$ cat src/rtl/dot_matrix_pkg.sv
// dot_matrix_pkg: state encoding and index-width helper shared by the dot-matrix scanner files.
package dot_matrix_pkg;
    typedef enum logic [1:0] {ST_IDLE, ST_BLANK, ST_SHOW} state_t;
    function automatic int rw_of(input int n);
        return ($clog2(n) > 1) ? $clog2(n) : 1;
    endfunction
endpackage

$ cat src/rtl/dot_frame_buffer.sv
// dot_frame_buffer: two banks of row bitmaps; writes go to the back bank, reads come from the bank
// that will be displayed after this edge (including a same-cycle write into a bank being swapped in).
module dot_frame_buffer
    import dot_matrix_pkg::*;
#(
    parameter int ROWS = 8,
    parameter int COLS = 8,
    parameter int RW   = rw_of(ROWS)
) (
    input  logic            clock,
    input  logic            reset,
    input  logic            wr_en,
    input  logic [RW-1:0]   wr_row,
    input  logic [COLS-1:0] wr_data,
    input  logic            swap,
    input  logic [RW-1:0]   rd_row,
    output logic [COLS-1:0] rd_data
);
    logic [COLS-1:0] bank [2][ROWS];
    logic front;
    logic wr_ok;
    assign wr_ok = wr_en && (int'(wr_row) < ROWS);
    always_ff @(posedge clock) begin
        if (reset) begin
            front <= 1'b0;
            for (int r = 0; r < ROWS; r++) begin
                bank[0][r] <= '0;
                bank[1][r] <= '0;
            end
        end else begin
            if (wr_ok) bank[!front][wr_row] <= wr_data;
            if (swap) front <= !front;
        end
    end
    always_comb rd_data = (wr_ok && swap && wr_row == rd_row) ? wr_data : bank[front ^ swap][rd_row];
endmodule

$ cat src/rtl/dot_matrix_scanner.sv
// dot_matrix_scanner: row-scan LED matrix driver; each row slot is BLANK off-cycles then SHOW cycles,
// and back-buffer swaps are deferred to the last cycle of a frame (or taken at once when idle).
module dot_matrix_scanner
    import dot_matrix_pkg::*;
#(
    parameter int ROWS           = 8,
    parameter int COLS           = 8,
    parameter int SCAN_DIV       = 10,
    parameter int BLANK          = 1,
    parameter int ROW_ACTIVE_LOW = 1
) (
    input  logic                      clock,
    input  logic                      reset,
    input  logic                      enable,
    input  logic                      wr_en,
    input  logic [rw_of(ROWS)-1:0]    wr_row,
    input  logic [COLS-1:0]           wr_data,
    input  logic                      swap_req,
    output logic                      swap_ack,
    output logic                      frame_start,
    output logic [ROWS-1:0]           dot_row,
    output logic [COLS-1:0]           dot_col
);
    localparam int RW = rw_of(ROWS);
    localparam int DW = rw_of(SCAN_DIV);
    localparam logic [RW-1:0]   ROW_LAST = RW'(ROWS - 1);
    localparam logic [DW-1:0]   DIV_LAST = DW'(SCAN_DIV - 1);
    localparam logic [ROWS-1:0] ROW_OFF  = {ROWS{ROW_ACTIVE_LOW != 0}};
    localparam logic [ROWS-1:0] ROW_TOP  = {1'b1, {(ROWS-1){1'b0}}};

    state_t          state, state_n;
    logic [RW-1:0]   row, row_n;
    logic [DW-1:0]   div, div_n;
    logic            pending, swap, slot_end, frame_n;
    logic [COLS-1:0] rd_col;

    dot_frame_buffer #(.ROWS(ROWS), .COLS(COLS), .RW(RW)) u_fb (
        .clock   (clock),
        .reset   (reset),
        .wr_en   (wr_en),
        .wr_row  (wr_row),
        .wr_data (wr_data),
        .swap    (swap),
        .rd_row  (row_n),
        .rd_data (rd_col)
    );

    // Outputs are registered from next-state values so they line up with the counters.
    always_comb begin
        slot_end = div == DIV_LAST;
        div_n    = (enable && state != ST_IDLE && !slot_end) ? div + 1'b1 : '0;
        row_n    = (!enable || state == ST_IDLE) ? '0 : !slot_end ? row : (row == ROW_LAST) ? '0 : row + 1'b1;
        state_n  = !enable ? ST_IDLE : (int'(div_n) < BLANK) ? ST_BLANK : ST_SHOW;
        frame_n  = enable && div_n == '0 && row_n == '0;
        swap     = (pending || swap_req) && (state == ST_IDLE || (row == ROW_LAST && slot_end));
    end

    always_ff @(posedge clock) begin
        if (reset) begin
            state       <= ST_IDLE;
            row         <= '0;
            div         <= '0;
            pending     <= 1'b0;
            swap_ack    <= 1'b0;
            frame_start <= 1'b0;
            dot_row     <= ROW_OFF;
            dot_col     <= '0;
        end else begin
            state       <= state_n;
            row         <= row_n;
            div         <= div_n;
            pending     <= (pending || swap_req) && !swap;
            swap_ack    <= swap;
            frame_start <= frame_n;
            dot_row     <= (state_n == ST_SHOW) ? ROW_OFF ^ (ROW_TOP >> row_n) : ROW_OFF;
            dot_col     <= (state_n == ST_SHOW) ? rd_col : '0;
        end
    end
endmodule

$ cat config.mk
export PLATFORM = ihp-sg13g2
export DESIGN_NAME = dot_matrix_scanner
export DESIGN_NICKNAME = d
export VERILOG_FILES = /design/src/rtl/dot_matrix_pkg.sv /design/src/rtl/dot_frame_buffer.sv /design/src/rtl/dot_matrix_scanner.sv
export SDC_FILE = /design/constraint.sdc
export NUM_CORES = 1
export LEC_CHECK = 0
export BUFFER_PORTS_ARGS = -buffer_cell sg13g2_buf_4
export CAP_MARGIN = 10
export CORE_ASPECT_RATIO = 0.8
export CORE_MARGIN = 25
export CORE_UTILIZATION = 63
export CTS_BUF_LIST = sg13g2_buf_4
export DETAILED_ROUTE_END_ITERATION = 10
export PLACE_DENSITY_LB_ADDON = 0.25
export SYNTH_ARGS = -nofsm -noshare
export SYNTH_HDL_FRONTEND = slang
export SYNTH_SLANG_ARGS = --single-unit
$ cat constraint.sdc
create_clock -name clock -period 2.05 [get_ports clock]
set_input_delay 0.615 -clock clock [delete_from_list [all_inputs] [get_ports clock]]
set_output_delay 0.615 -clock clock [all_outputs]
set_load 0.02 [all_outputs]
==> results of run 1 <==
==> worst min-delay path by stage <==
stage | start | end | slack [ps] | depth (start not counted)
floorplan | u_fb.bank[0][32] | u_fb.bank[0][32] | 280 | 2
global placement | u_fb.bank[0][39] | u_fb.bank[0][39] | 290 | 2
detailed placement | u_fb.bank[0][39] | u_fb.bank[0][39] | 290 | 2
CTS | u_fb.bank[0][39] | u_fb.bank[0][39] | 300 | 2
global route | u_fb.bank[1][37] | u_fb.bank[1][37] | 310 | 2
finish | u_fb.bank[0][7] | u_fb.bank[0][7] | 300 | 2
==> logic make-up (layout without fill, tap and decap cells) <==
family / count (synthesis) / in the layout
muxes: 39 / 39
DFF: 157 / 157
AOI/OAI and AO/OA: 271 / 271
xor gates and xnor gates: 8 / 8
and+or+nand+nor: 498 / 498
buffers and inverters: 132 / 253
other: 1 / 157
==> stage by stage <==
stage	setup slack [ps]	hold WS (ps)	utilization
6_report	237	299	0.756
5_1_grt	117	313	0.756
4_1_cts	274	303	0.756
3_5_place_dp	54.8	290	0.727
3_3_place_gp	110	286	0.727
2_1_floorplan	359	275	-
==> state kept, by name, summed over array words and instances (netlist names) <==
| register | cells |
|---|---|
| u_fb.bank | 128 |
| dot_col | 8 |
| dot_row | 8 |
| div | 4 |
| row | 3 |
| state | 2 |
| frame_start | 1 |
| pending | 1 |
| swap_ack | 1 |
| u_fb.front | 1 |
==> routing by layer <==
layer   vias to the layer above  part of all wire  routed length, µm
Metal1                     4271                 -                  -
Metal2                     3826              0.46              16900
Metal3                      379              0.48              17800
Metal4                       21             0.060               2220
Metal5                        -            0.0039                144
==> power by group <==
part	total (mW)	switching, mW	internal [mW]
sequential	4.19	0.0215	4.17
clock	1.67	0.797	0.877
combinational	0.334	0.208	0.126
total	6.20	1.03	5.17
==> placed cells by master, fill, tap and decap left out, types with 4 or more instances in the layout <==
cell      netlist  final
a21o_1         18     18
a21oi_1        42     42
a21oi_2         4      4
a221oi_1        9      9
a22oi_1        35     35
and2_1         18     18
and3_1         11     11
buf_1          91    134
buf_2          17     14
buf_4           0     84
dfrbpq_1      157    157
inv_1          17     20
mux2_1         36     36
nand2_1       173    173
nand2b_1      128    128
nand3_1        33     33
nand3b_1        4      4
nand4_1        20     20
nor2_1         32     32
nor2b_1        32     32
nor3_1         26     26
nor4_1          5      5
o21ai_1       163    163
or2_1           5      5
tiehi           1    157
xnor2_1         8      8
==> final cells by class <==
class | count | area (µm²) | area share
tie | 157 | 1140 | 0.0597
clock inverter | 3 | 16.3 | 0.000856
sequential | 157 | 7690 | 0.403
multi-input combinational | 816 | 7820 | 0.410
timing repair buffer | 183 | 1610 | 0.0842
clock buffer | 49 | 711 | 0.0373
inverter | 18 | 99.8 | 0.00523
==> worst reg2reg max path, delay by kind of cell, from the launching register on <==
kind            cells  stage delay, ps
simple gates        5             980
buf+inv             1             280
flops               1             250
compound gates      2             200
==> results.md, run 1 <==
- Avg Inst Size Synth: around 15 µm²
- Fill count: around 1200
- Metal4 GRT Util: 0.00162
- Largest net degree at the start of global routing: 17
- TNS Setup: 0 ps
- Max cap viols: 0
- DR vias/cell: 6.14
- Starting density of the core: 0.657
- RSZ-0062 raised after global routing: false
- Hold buffer count at CTS: 0
- ANT nets after route: 0
- Setup bufs post-CTS: 0
- Yosys top cell by area: dfrbpq_1
- Top-count cell post-synth: nand2_1
- Yosys warns: 1
- Max-fanout violation count: 1
- Port Buffers: 33
- Final worst-path cycle share: 0.884
- Root Driver: buf_4
- Outcome: complete, but fails checks
- Worst Reg-to-Reg Cells: 8
- Full die area: between 40000 and 50000 µm²
- CTS Buf Count: 49
- Hold Path Class: flop to flop
- Worst Path Buf+Inv: 1
- Initial antenna violation count: 0
- DP Wirelength: 29.0 mm
- Number of setup violations in the final report: 0
- Clock Sinks: 157
- CP startpoint kind: flop
- Crit path launch: div[0]
- CP max stage delay: around 350 ps
- Reg2reg start: div[0]
- Cell count after synthesis: 1106
- CTS-repair resized insts: 0
- Most frequent cells after synthesis: nand2_1 (173), o21ai_1 (163), dfrbpq_1 (157), nand2b_1 (128), buf_1 (91)
- Clk buf depth: 3
- Data arrival, critical path: 2090 ps
- Kind of critical path: flop to flop
- RePlAce Congestion: 0.525
- GRT busiest layer: Metal2
- Largest family of logic cells by synthesized area: simple AND/OR/NAND/NOR gates
- Worst-Margin Slew: 474 ps
- Row count: 37
- Routed vias: 8497
- CP required: 2330 ps
- DRC: 0
- Seq cells post-synth: 157
- Mux cell area share after synthesis: 0.0452
- Cell area after layout: ~19000 µm²
- Share of post-route cells with drive strength above 1: 0.0803
- Sequential share of the synthesized area: 0.464
- CTS tree: built
- Power per Cell Area: 325 nW/µm²
- Clk Latency, worst-skew pair: 410 ps
- Nets: roughly 1400
- Compound-Gate Fraction of Synth Area: 0.160
- Die Span X: roughly 230 µm
- H-tree depth: 5
- Crit-path leading delay family: simple AND/OR/NAND/NOR gates
- Violated checks: fanout limit
- Worst-path cell chain: nand2_1 > nor2_1 > buf_1 > nand4_1 > o21ai_1 > nor4_1 > nor4_1 > a21o_1
- Die Height: 195 µm
- Total Wirelength: 37.1 mm
- Fin. Hold Viols: 0
- Worst reg2reg setup slack: 240 ps
- P_leak: 468 nW
- Area fraction in and, or, nand and nor cells after synthesis: 0.259
- FMAX: 552 MHz
- Slew headroom: 0.811
- Tap cells: 0
- First drt pass iteration count: 5
- Metal2 usage: 0.248
- Avg WL per Cell: 26.8 µm
- Antenna diodes: 0
- Worst Setup End Kind: flop
- XOR/XNOR share of the synthesized area: 0.00701
- Global-route wire length before repair: approximately 57 mm
- Synth area leaders: dfrbpq_1 (46%), o21ai_1 (8.9%), nand2_1 (7.6%), nand2b_1 (7.0%), buf_1 (4.0%)
- Worst Setup EP: dot_col[2]
- R2r endpoint: dot_col[2]
- 1st-iter DRT viols: 744
- Vias in the first global route: around 8500
- Placement Cell Area: 18400 µm²
- Dpl cells: roughly 1300
- Post-synthesis cell area: 16600 µm²
- Final Max Slew Viols: 0
- Commonest register cell after synthesis: dfrbpq_1
- Layout area overhead: 15.1%
- Floorplan core area: about 25000 µm²
- Number of library cell types mapped by synthesis: 38
- Grt Metal3 use: 0.190
- Setup Skew: 18.4 ps
- Critical path peak fanout: 8
- Slowest CP cell: nor2_1
- Top Ports: 34
- Global route overflow: 0
- CP Depth: 8
- All-Layer GR Usage: 0.108
- Most Frequent Cell on Critical Path: nor4_1
- Fin cells: 1383
- Clock transition at the registers of the reported paths: 40 ps
- Power, Total: 6.20 mW
- Share of the synthesized area in the top cell type: 0.464
- Max rail drop VDD: around 4.9 mV
- Fin crit period: 1810 ps
Power figures use the tool's default switching activity.
==> run 2, diff against run 1 <==
Settings changed: ABC_AREA set to 1, CORE_UTILIZATION 63 to 62.
==> results.md, run 2 <==
- Share of post-route cells with drive strength above 1: 0.116
- Worst reg2reg setup slack: 260 ps
- Clock Sinks: approximately 160
- Clock power share: 0.269
- Top Registers: u_fb.bank (128), dot_col (8), dot_row (8)
- Root Driver: buf_4
- Floorplan core area: approximately 21000 µm²
- Avg WL per Cell: 25.6 µm
- Final worst-path cycle share: 0.874
- Avg Inst Size Synth: around 16 µm²
- CTS tree: built
- Critical path peak fanout: 7
- DP Wirelength: 22.1 mm
- Power per Cell Area: 381 nW/µm²
- Most flop-heavy register: u_fb.bank
- Crit path launch: div[0]
- Final Worst Setup Slack: approximately 260 ps
- Nets: 1142
- Die Span X: 215 µm
- Power, Total: 6.12 mW
- Routed vias: 6486
- Switching Fraction: 0.162
- R2r endpoint: dot_col[7]
- 1st-iter DRT viols: between 400 and 500
- Post-synthesis cell area: 13500 µm²
- FMAX: 558 MHz
- Yosys top cell by area: dfrbpq_1
- P_leak: 390 nW
- Initial antenna violation count: 0
- Layout area overhead: 18.9%
- Slew headroom: 0.847
- Antenna diodes: 0
- Fill count: 960
- Crit-path leading delay family: simple AND/OR/NAND/NOR gates
- Seq pwr share: 0.685
- Yosys warns: 1
- Sw Pwr: 0.990 mW
- Final Max Slew Viols: 0
- Synth area leaders: dfrbpq_1 (57%), nand2_1 (14%), o21ai_1 (8.7%), nand3_1 (4.2%), nor2_1 (3.0%)
- RePlAce Congestion: 0.508
- Max rail drop VDD: 7.12 mV
- Starting density of the core: 0.640
- DR vias/cell: ~5.8
- Cell count after synthesis: 857
- Most common cell after layout, fill and taps aside: nand2_1
- Dpl ws: 66.9 ps
- Slowest CP cell: nor2_2
- CP max stage delay: approximately 280 ps
- Top Ports: 34
- H-tree depth: 5
- Comb power frac: 0.046
- Outcome: complete, but fails checks
- Worst-path cell chain: nand2_2 > inv_2 > nand3_1 > nand2_1 > nand3_1 > nor2_2 > buf_2 > a21oi_1 > nand2_1 > nand3_1 > nand2_1 > nor2b_1 > nor2_1
- Total Wirelength: 28.9 mm
- Max reg flops: 128
- Setup Skew: approximately 13 ps
- CP Depth: 13
- TNS Setup: 0 ps
- Global-route wire length before repair: 44.6 mm
- Most frequent cells after synthesis: nand2_1 (253), dfrbpq_1 (157), o21ai_1 (129), nand3_1 (63), nor2_1 (55)
- Max cap viols: 0
- Full die area: 39100 µm²
- Global route overflow: 0
- DRC: 0
- Sequential share of the synthesized area: 0.570
- Largest net degree at the start of global routing: 17
- Clk buf depth: 3
- Worst Setup EP: dot_col[7]
- CP required: 2310 ps
- Setup bufs post-CTS: 0
- Die Height: 182 µm
- Violated checks: fanout limit
- Max-fanout violation count: 1
- Fin util: 0.761
- Most frequent cells in the layout: nand2_1 (253), dfrbpq_1 (157), tiehi (157), o21ai_1 (129), buf_4 (83)
- CTS-repair resized insts: 0
- Top-count cell post-synth: nand2_1
- Commonest register cell after synthesis: dfrbpq_1
- Fin. Hold Viols: 0
- All-Layer GR Usage: 0.0998
- Hold Path Class: flop to flop
- CTS Buf Count: 49
- Hold buffer count at CTS: 0
- Clk Latency, worst-skew pair: about 400 ps
- Tap cells: 0
- Worst Setup End Kind: flop
- Number of library cell types mapped by synthesis: 30
- RSZ-0062 raised after global routing: false
- Int Pwr: 5.13 mW
- Seq cells post-synth: 157
- Reg2reg start: div[0]
- CP startpoint kind: flop
- Reg area: slightly below 8000 µm²
- Row count: 34
- Data arrival, critical path: 2050 ps
- Vias in the first global route: about 6500
- Worst Path Buf+Inv: 2
- First drt pass iteration count: 5
- Worst-Margin Slew: 384 ps
- Fin crit period: 1790 ps
- Clock transition at the registers of the reported paths: 40 ps
- Worst Reg-to-Reg Cells: 13
- Port Buffers: 33
- Share of the synthesized area in the top cell type: 0.570
- Number of setup violations in the final report: 0
- Kind of critical path: flop to flop
- Multi-input logic area: ~5200 µm²
- ANT nets after route: 0
[run 2: cell count changes after synthesis, moves of 16 or more]
cell	change
nand2_2	+16
a21o_1	-18
nor2_1	+23
o21ai_1	-34
mux2_1	-36
nand2_1	+80
buf_1	-74
a22oi_1	-29
nand2b_1	-126
nand3_1	+30
nand4_1	-18
a21oi_1	-27
inv_1	+21
[run 2: power groups by stage]
stage                     registers, mW  clock network (mW)  logic, mW
after floorplan                    4.23                   0      0.170
after global placement             4.23                   0      0.268
after detailed placement           4.24                   0      0.270
after CTS                          4.19                1.64      0.272
after global routing               4.19                1.78      0.313
final                              4.19                1.65      0.283
[run 2: logic make-up after synthesis]
kind of cell | Yosys count | synth area share
xor+xnor | 4 | 0.00430
simple gates | 465 | 0.277
other cells | 1 | 0.000537
buf+inv | 79 | 0.0459
compound gates | 151 | 0.103
flops | 157 | 0.570
[run 2: final cells by class]
| cell class | instances | area share |
|---|---|---|
| Tie cell | 157 | 0.0709 |
| Multi-Input combinational cell | 620 | 0.323 |
| Sequential cell | 157 | 0.479 |
| Clock buffer | 49 | 0.0443 |
| Clock inverter | 3 | 0.00102 |
| Timing Repair Buffer | 99 | 0.0672 |
| Inverter | 42 | 0.0149 |
[run 2: metrics by stage]
step | hold slack [ps] | instance area (µm²) | std cells
after floorplan | 266 | 14600 | 1013
after global placement | 277 | 15300 | 1075
after detailed placement | 279 | 15300 | 1075
after CTS | 291 | 16100 | 1127
after global routing | 303 | 16100 | 1127
final | 292 | 16100 | 1127
[run 2: worst register-to-register path: stages (launching register included)]
cell	delay, ps
dfrbpq_1	250
nand2_2	100
inv_2	50
nand3_1	100
nand2_1	80
nand3_1	200
nor2_2	280
buf_2	190
a21oi_1	80
nand2_1	60
nand3_1	100
nand2_1	50
nor2b_1	60
nor2_1	50
[run 2: worst min-delay path by stage]
stage / from / endpoint / depth (start not counted)
6_report: u_fb.bank[0][7] / u_fb.bank[0][7] / 2
5_1_grt: u_fb.bank[0][41] / u_fb.bank[0][41] / 2
4_1_cts: u_fb.bank[0][7] / u_fb.bank[0][7] / 2
3_5_place_dp: u_fb.bank[0][7] / u_fb.bank[0][7] / 2
3_3_place_gp: u_fb.bank[1][0] / u_fb.bank[1][0] / 2
2_1_floorplan: u_fb.bank[0][0] / u_fb.bank[0][0] / 2
[run 2: routing by layer]
layer,global-route usage,up-vias,routed length [µm]
Metal1,-,3298,-
Metal2,0.226,2971,13700
Metal3,0.176,207,13900
Metal4,0.00122,10,1110
Metal5,0,-,96
==> run 3, diff against run 2 <==
Settings changed: CORE_UTILIZATION 62 to 45, SLEW_MARGIN set to 20, SYNTH_HIERARCHICAL set to 1.
==> results.md, run 3 <==
- CP max stage delay: 210 ps
- DP Wirelength: about 23 mm
- Kind of critical path: flop to flop
- Worst Path Buf+Inv: 4
- CTS tree: built
- Vias in the first global route: between 6000 and 7000
- Max reg flops: around 130
- Global route overflow: 0
- Slew headroom: 0.858
- FMAX: 530 MHz
- Largest family of logic cells by synthesized area: simple AND/OR/NAND/NOR gates
- Full die area: 51900 µm²
- CTS Buf Count: 49
- Starting density of the core: 0.463
- Cell count after synthesis: 949
- Number of setup violations in the final report: 0
- Avg Inst Size Synth: around 15 µm²
- Most flop-heavy register: u_fb/bank
- Max-fanout violation count: 1
- H-tree depth: 5
- Sequential share of the synthesized area: 0.542
- CP startpoint kind: flop
- Power per Cell Area: 368 nW/µm²
- Hold slack final: between 200 and 300 ps
- Tap cells: 0
- 1st-iter DRT viols: just under 300
- Cell area after layout: 16800 µm²
- Yosys top cell by area: dfrbpq_1
- Antenna diodes: 0
- Top Registers: u_fb/bank (128), dot_col (8), dot_row (8)
- Commonest register cell after synthesis: dfrbpq_1
- Die Span X: 249 µm
- All-Layer GR Usage: 0.0772
- Most Frequent Cell on Critical Path: nand2_1
- Clk Latency, worst-skew pair: 400 ps
- Number of library cell types mapped by synthesis: 26
- Hold buffer count at CTS: 0
- Placement Cell Area: 16000 µm²
- Area fraction in and, or, nand and nor cells after synthesis: 0.292
- Metal4 GRT Util: 0.00148
- RePlAce Congestion: around 0.51
- Share of post-route cells with drive strength above 1: 0.140
- Clk buf depth: 3
- Post-synthesis cell area: 14200 µm²
- Hold Path Class: flop to flop
- Most frequent cells in the layout: nand2_1 (393), dfrbpq_1 (157), tiehi (157), o21ai_1 (147), buf_4 (87)
- Seq cells post-synth: between 150 and 200
- Initial antenna violation count: 0
- DR vias/cell: 5.51
- Root Driver: buf_4
- Row count: 41
- Crit-path leading delay family: simple AND/OR/NAND/NOR gates
- Most common cell after layout, fill and taps aside: nand2_1
- Worst Setup End Kind: flop
- DRC: 0
- Clock Sinks: approximately 160
- Total Wirelength: approximately 31 mm
- Global-route wire length before repair: 46.1 mm
- XOR/XNOR share of the synthesized area: 0.00511
- Data arrival, critical path: 2160 ps
- Fill count: ~1800
- CP required: 2320 ps
- Setup Skew: 10.9 ps
- Fin crit period: between 1500 and 2000 ps
- Nets: 1241
- Violated checks: fanout limit
- Port Buffers: 33
- Outcome: complete, but fails checks
- Avg WL per Cell: 25.0 µm
- Final Max Slew Viols: 0
- P_leak: 924 nW
- Clock transition at the registers of the reported paths: roughly 40 ps
- First drt pass iteration count: 5
- Metal2 usage: 0.176
- Fin. Hold Viols: 0
- Compound-Gate Fraction of Synth Area: 0.105
- GRT busiest layer: Metal2
- Layout area overhead: 18.2%
- Top-count cell post-synth: nand2_1
- Fin util: 0.548
- Share of the synthesized area in the top cell type: 0.542
- Most frequent cells after synthesis: nand2_1 (393), dfrbpq_1 (157), o21ai_1 (147), nand3_1 (58), inv_1 (39)
- Largest net degree at the start of global routing: 17
- Final worst-path cycle share: 0.920
- Die Height: between 200 and 250 µm
- Floorplan core area: a little over 30000 µm²
- Top Ports: 34
- Mux cell area share after synthesis: 0
- Yosys warns: 4
- Max cap viols: 0
- Critical path peak fanout: 7
- Routed vias: 6753
- Worst-Margin Slew: 356 ps
- Slowest CP cell: dfrbpq_1
- Synth area leaders: dfrbpq_1 (54%), nand2_1 (20%), o21ai_1 (9.4%), nand3_1 (3.7%), nor2_1 (1.6%)
- ANT nets after route: 0
- Max rail drop VDD: about 13 mV
- Worst-path cell chain: nor2_2 > nand3_1 > nor2_2 > nand2_1 > inv_2 > a21oi_2 > nor2_2 > xnor2_1 > buf_4 > buf_1 > buf_2 > nand2_1 > nand3_1 > nand3_1 > nand2_1 > nand2_1 > nand2_1 > nor2b_1
- Grt Metal3 use: 0.135
-- run 3: metrics by stage --
stage,setup WS [ps],cells,total power [mW],setup TNS [ps]
floorplan,196,1104,4.46,0
global placement,-24.2,1169,4.56,-42.7
detailed placement,-60.9,1169,4.56,-140
CTS,69.2,1221,6.17,0
global route,-25.4,1226,6.36,-68.2
finish,163,1226,6.18,0
-- run 3: worst register-to-register path: stages, from the launching register on --
cell and delay [ps]:
dfrbpq_1 210, nor2_2 90, nand3_1 130, nor2_2 90
nand2_1 90, inv_2 50, a21oi_2 50, nor2_2 120
xnor2_1 150, buf_4 160, buf_1 70, buf_2 90
nand2_1 80, nand3_1 60, nand3_1 90, nand2_1 60
nand2_1 60, nand2_1 50, nor2b_1 90
-- run 3: final timing paths --
kind	start	to	slack [ps]	depth (start not counted)
worst max register to register	div[1]	dot_col[1]	160	18
worst max-delay path	div[1]	dot_col[1]	160	18
worst min-delay path	u_fb/bank[1][57]	u_fb/bank[1][57]	290	2
worst min register to register	u_fb/bank[1][57]	u_fb/bank[1][57]	290	2
-- run 3: logic make-up (layout without fill, tap and decap cells) --
| group | count (synthesis) | count (layout) |
|---|---|---|
| xor gates and xnor gates | 5 | 5 |
| and+or+nand+nor | 533 | 533 |
| other | 2 | 157 |
| buffers and inverters | 93 | 215 |
| AOI/OAI and AO/OA | 159 | 159 |
| DFF | 157 | 157 |
-- run 3: cell type report --
| type | count | area [µm²] | area share |
|---|---|---|---|
| inverter | 51 | 312 | 0.0186 |
| timing repair buffer | 112 | 1190 | 0.0710 |
| multi-input combinational | 697 | 5730 | 0.341 |
| clock inverter | 3 | 16.3 | 0.000973 |
| clock buffer | 49 | 711 | 0.0424 |
| sequential | 157 | 7690 | 0.458 |
| tie | 157 | 1140 | 0.0679 |
-- run 3: timing repair --
item,4_1_cts,5_1_grt
gates resized for setup,1,11
setup buffers,0,5
cloned,0,0
endpoints found under the setup margin,1,8
pin swaps,0,5
-- run 3: power by group --
part	switching, mW	internal [mW]
Sequential	0.0172	4.17
Clock	0.776	0.877
Combinational	0.242	0.0984
-- run 3: metal layers --
metal / vias up / wire [µm] / part of all wire
Metal4: 4 / 1130 / 0.037
Metal2: 3033 / 15100 / 0.49
Metal5: - / 67 / 0.0022
Metal3: 160 / 14300 / 0.47
Metal1: 3556 / - / -
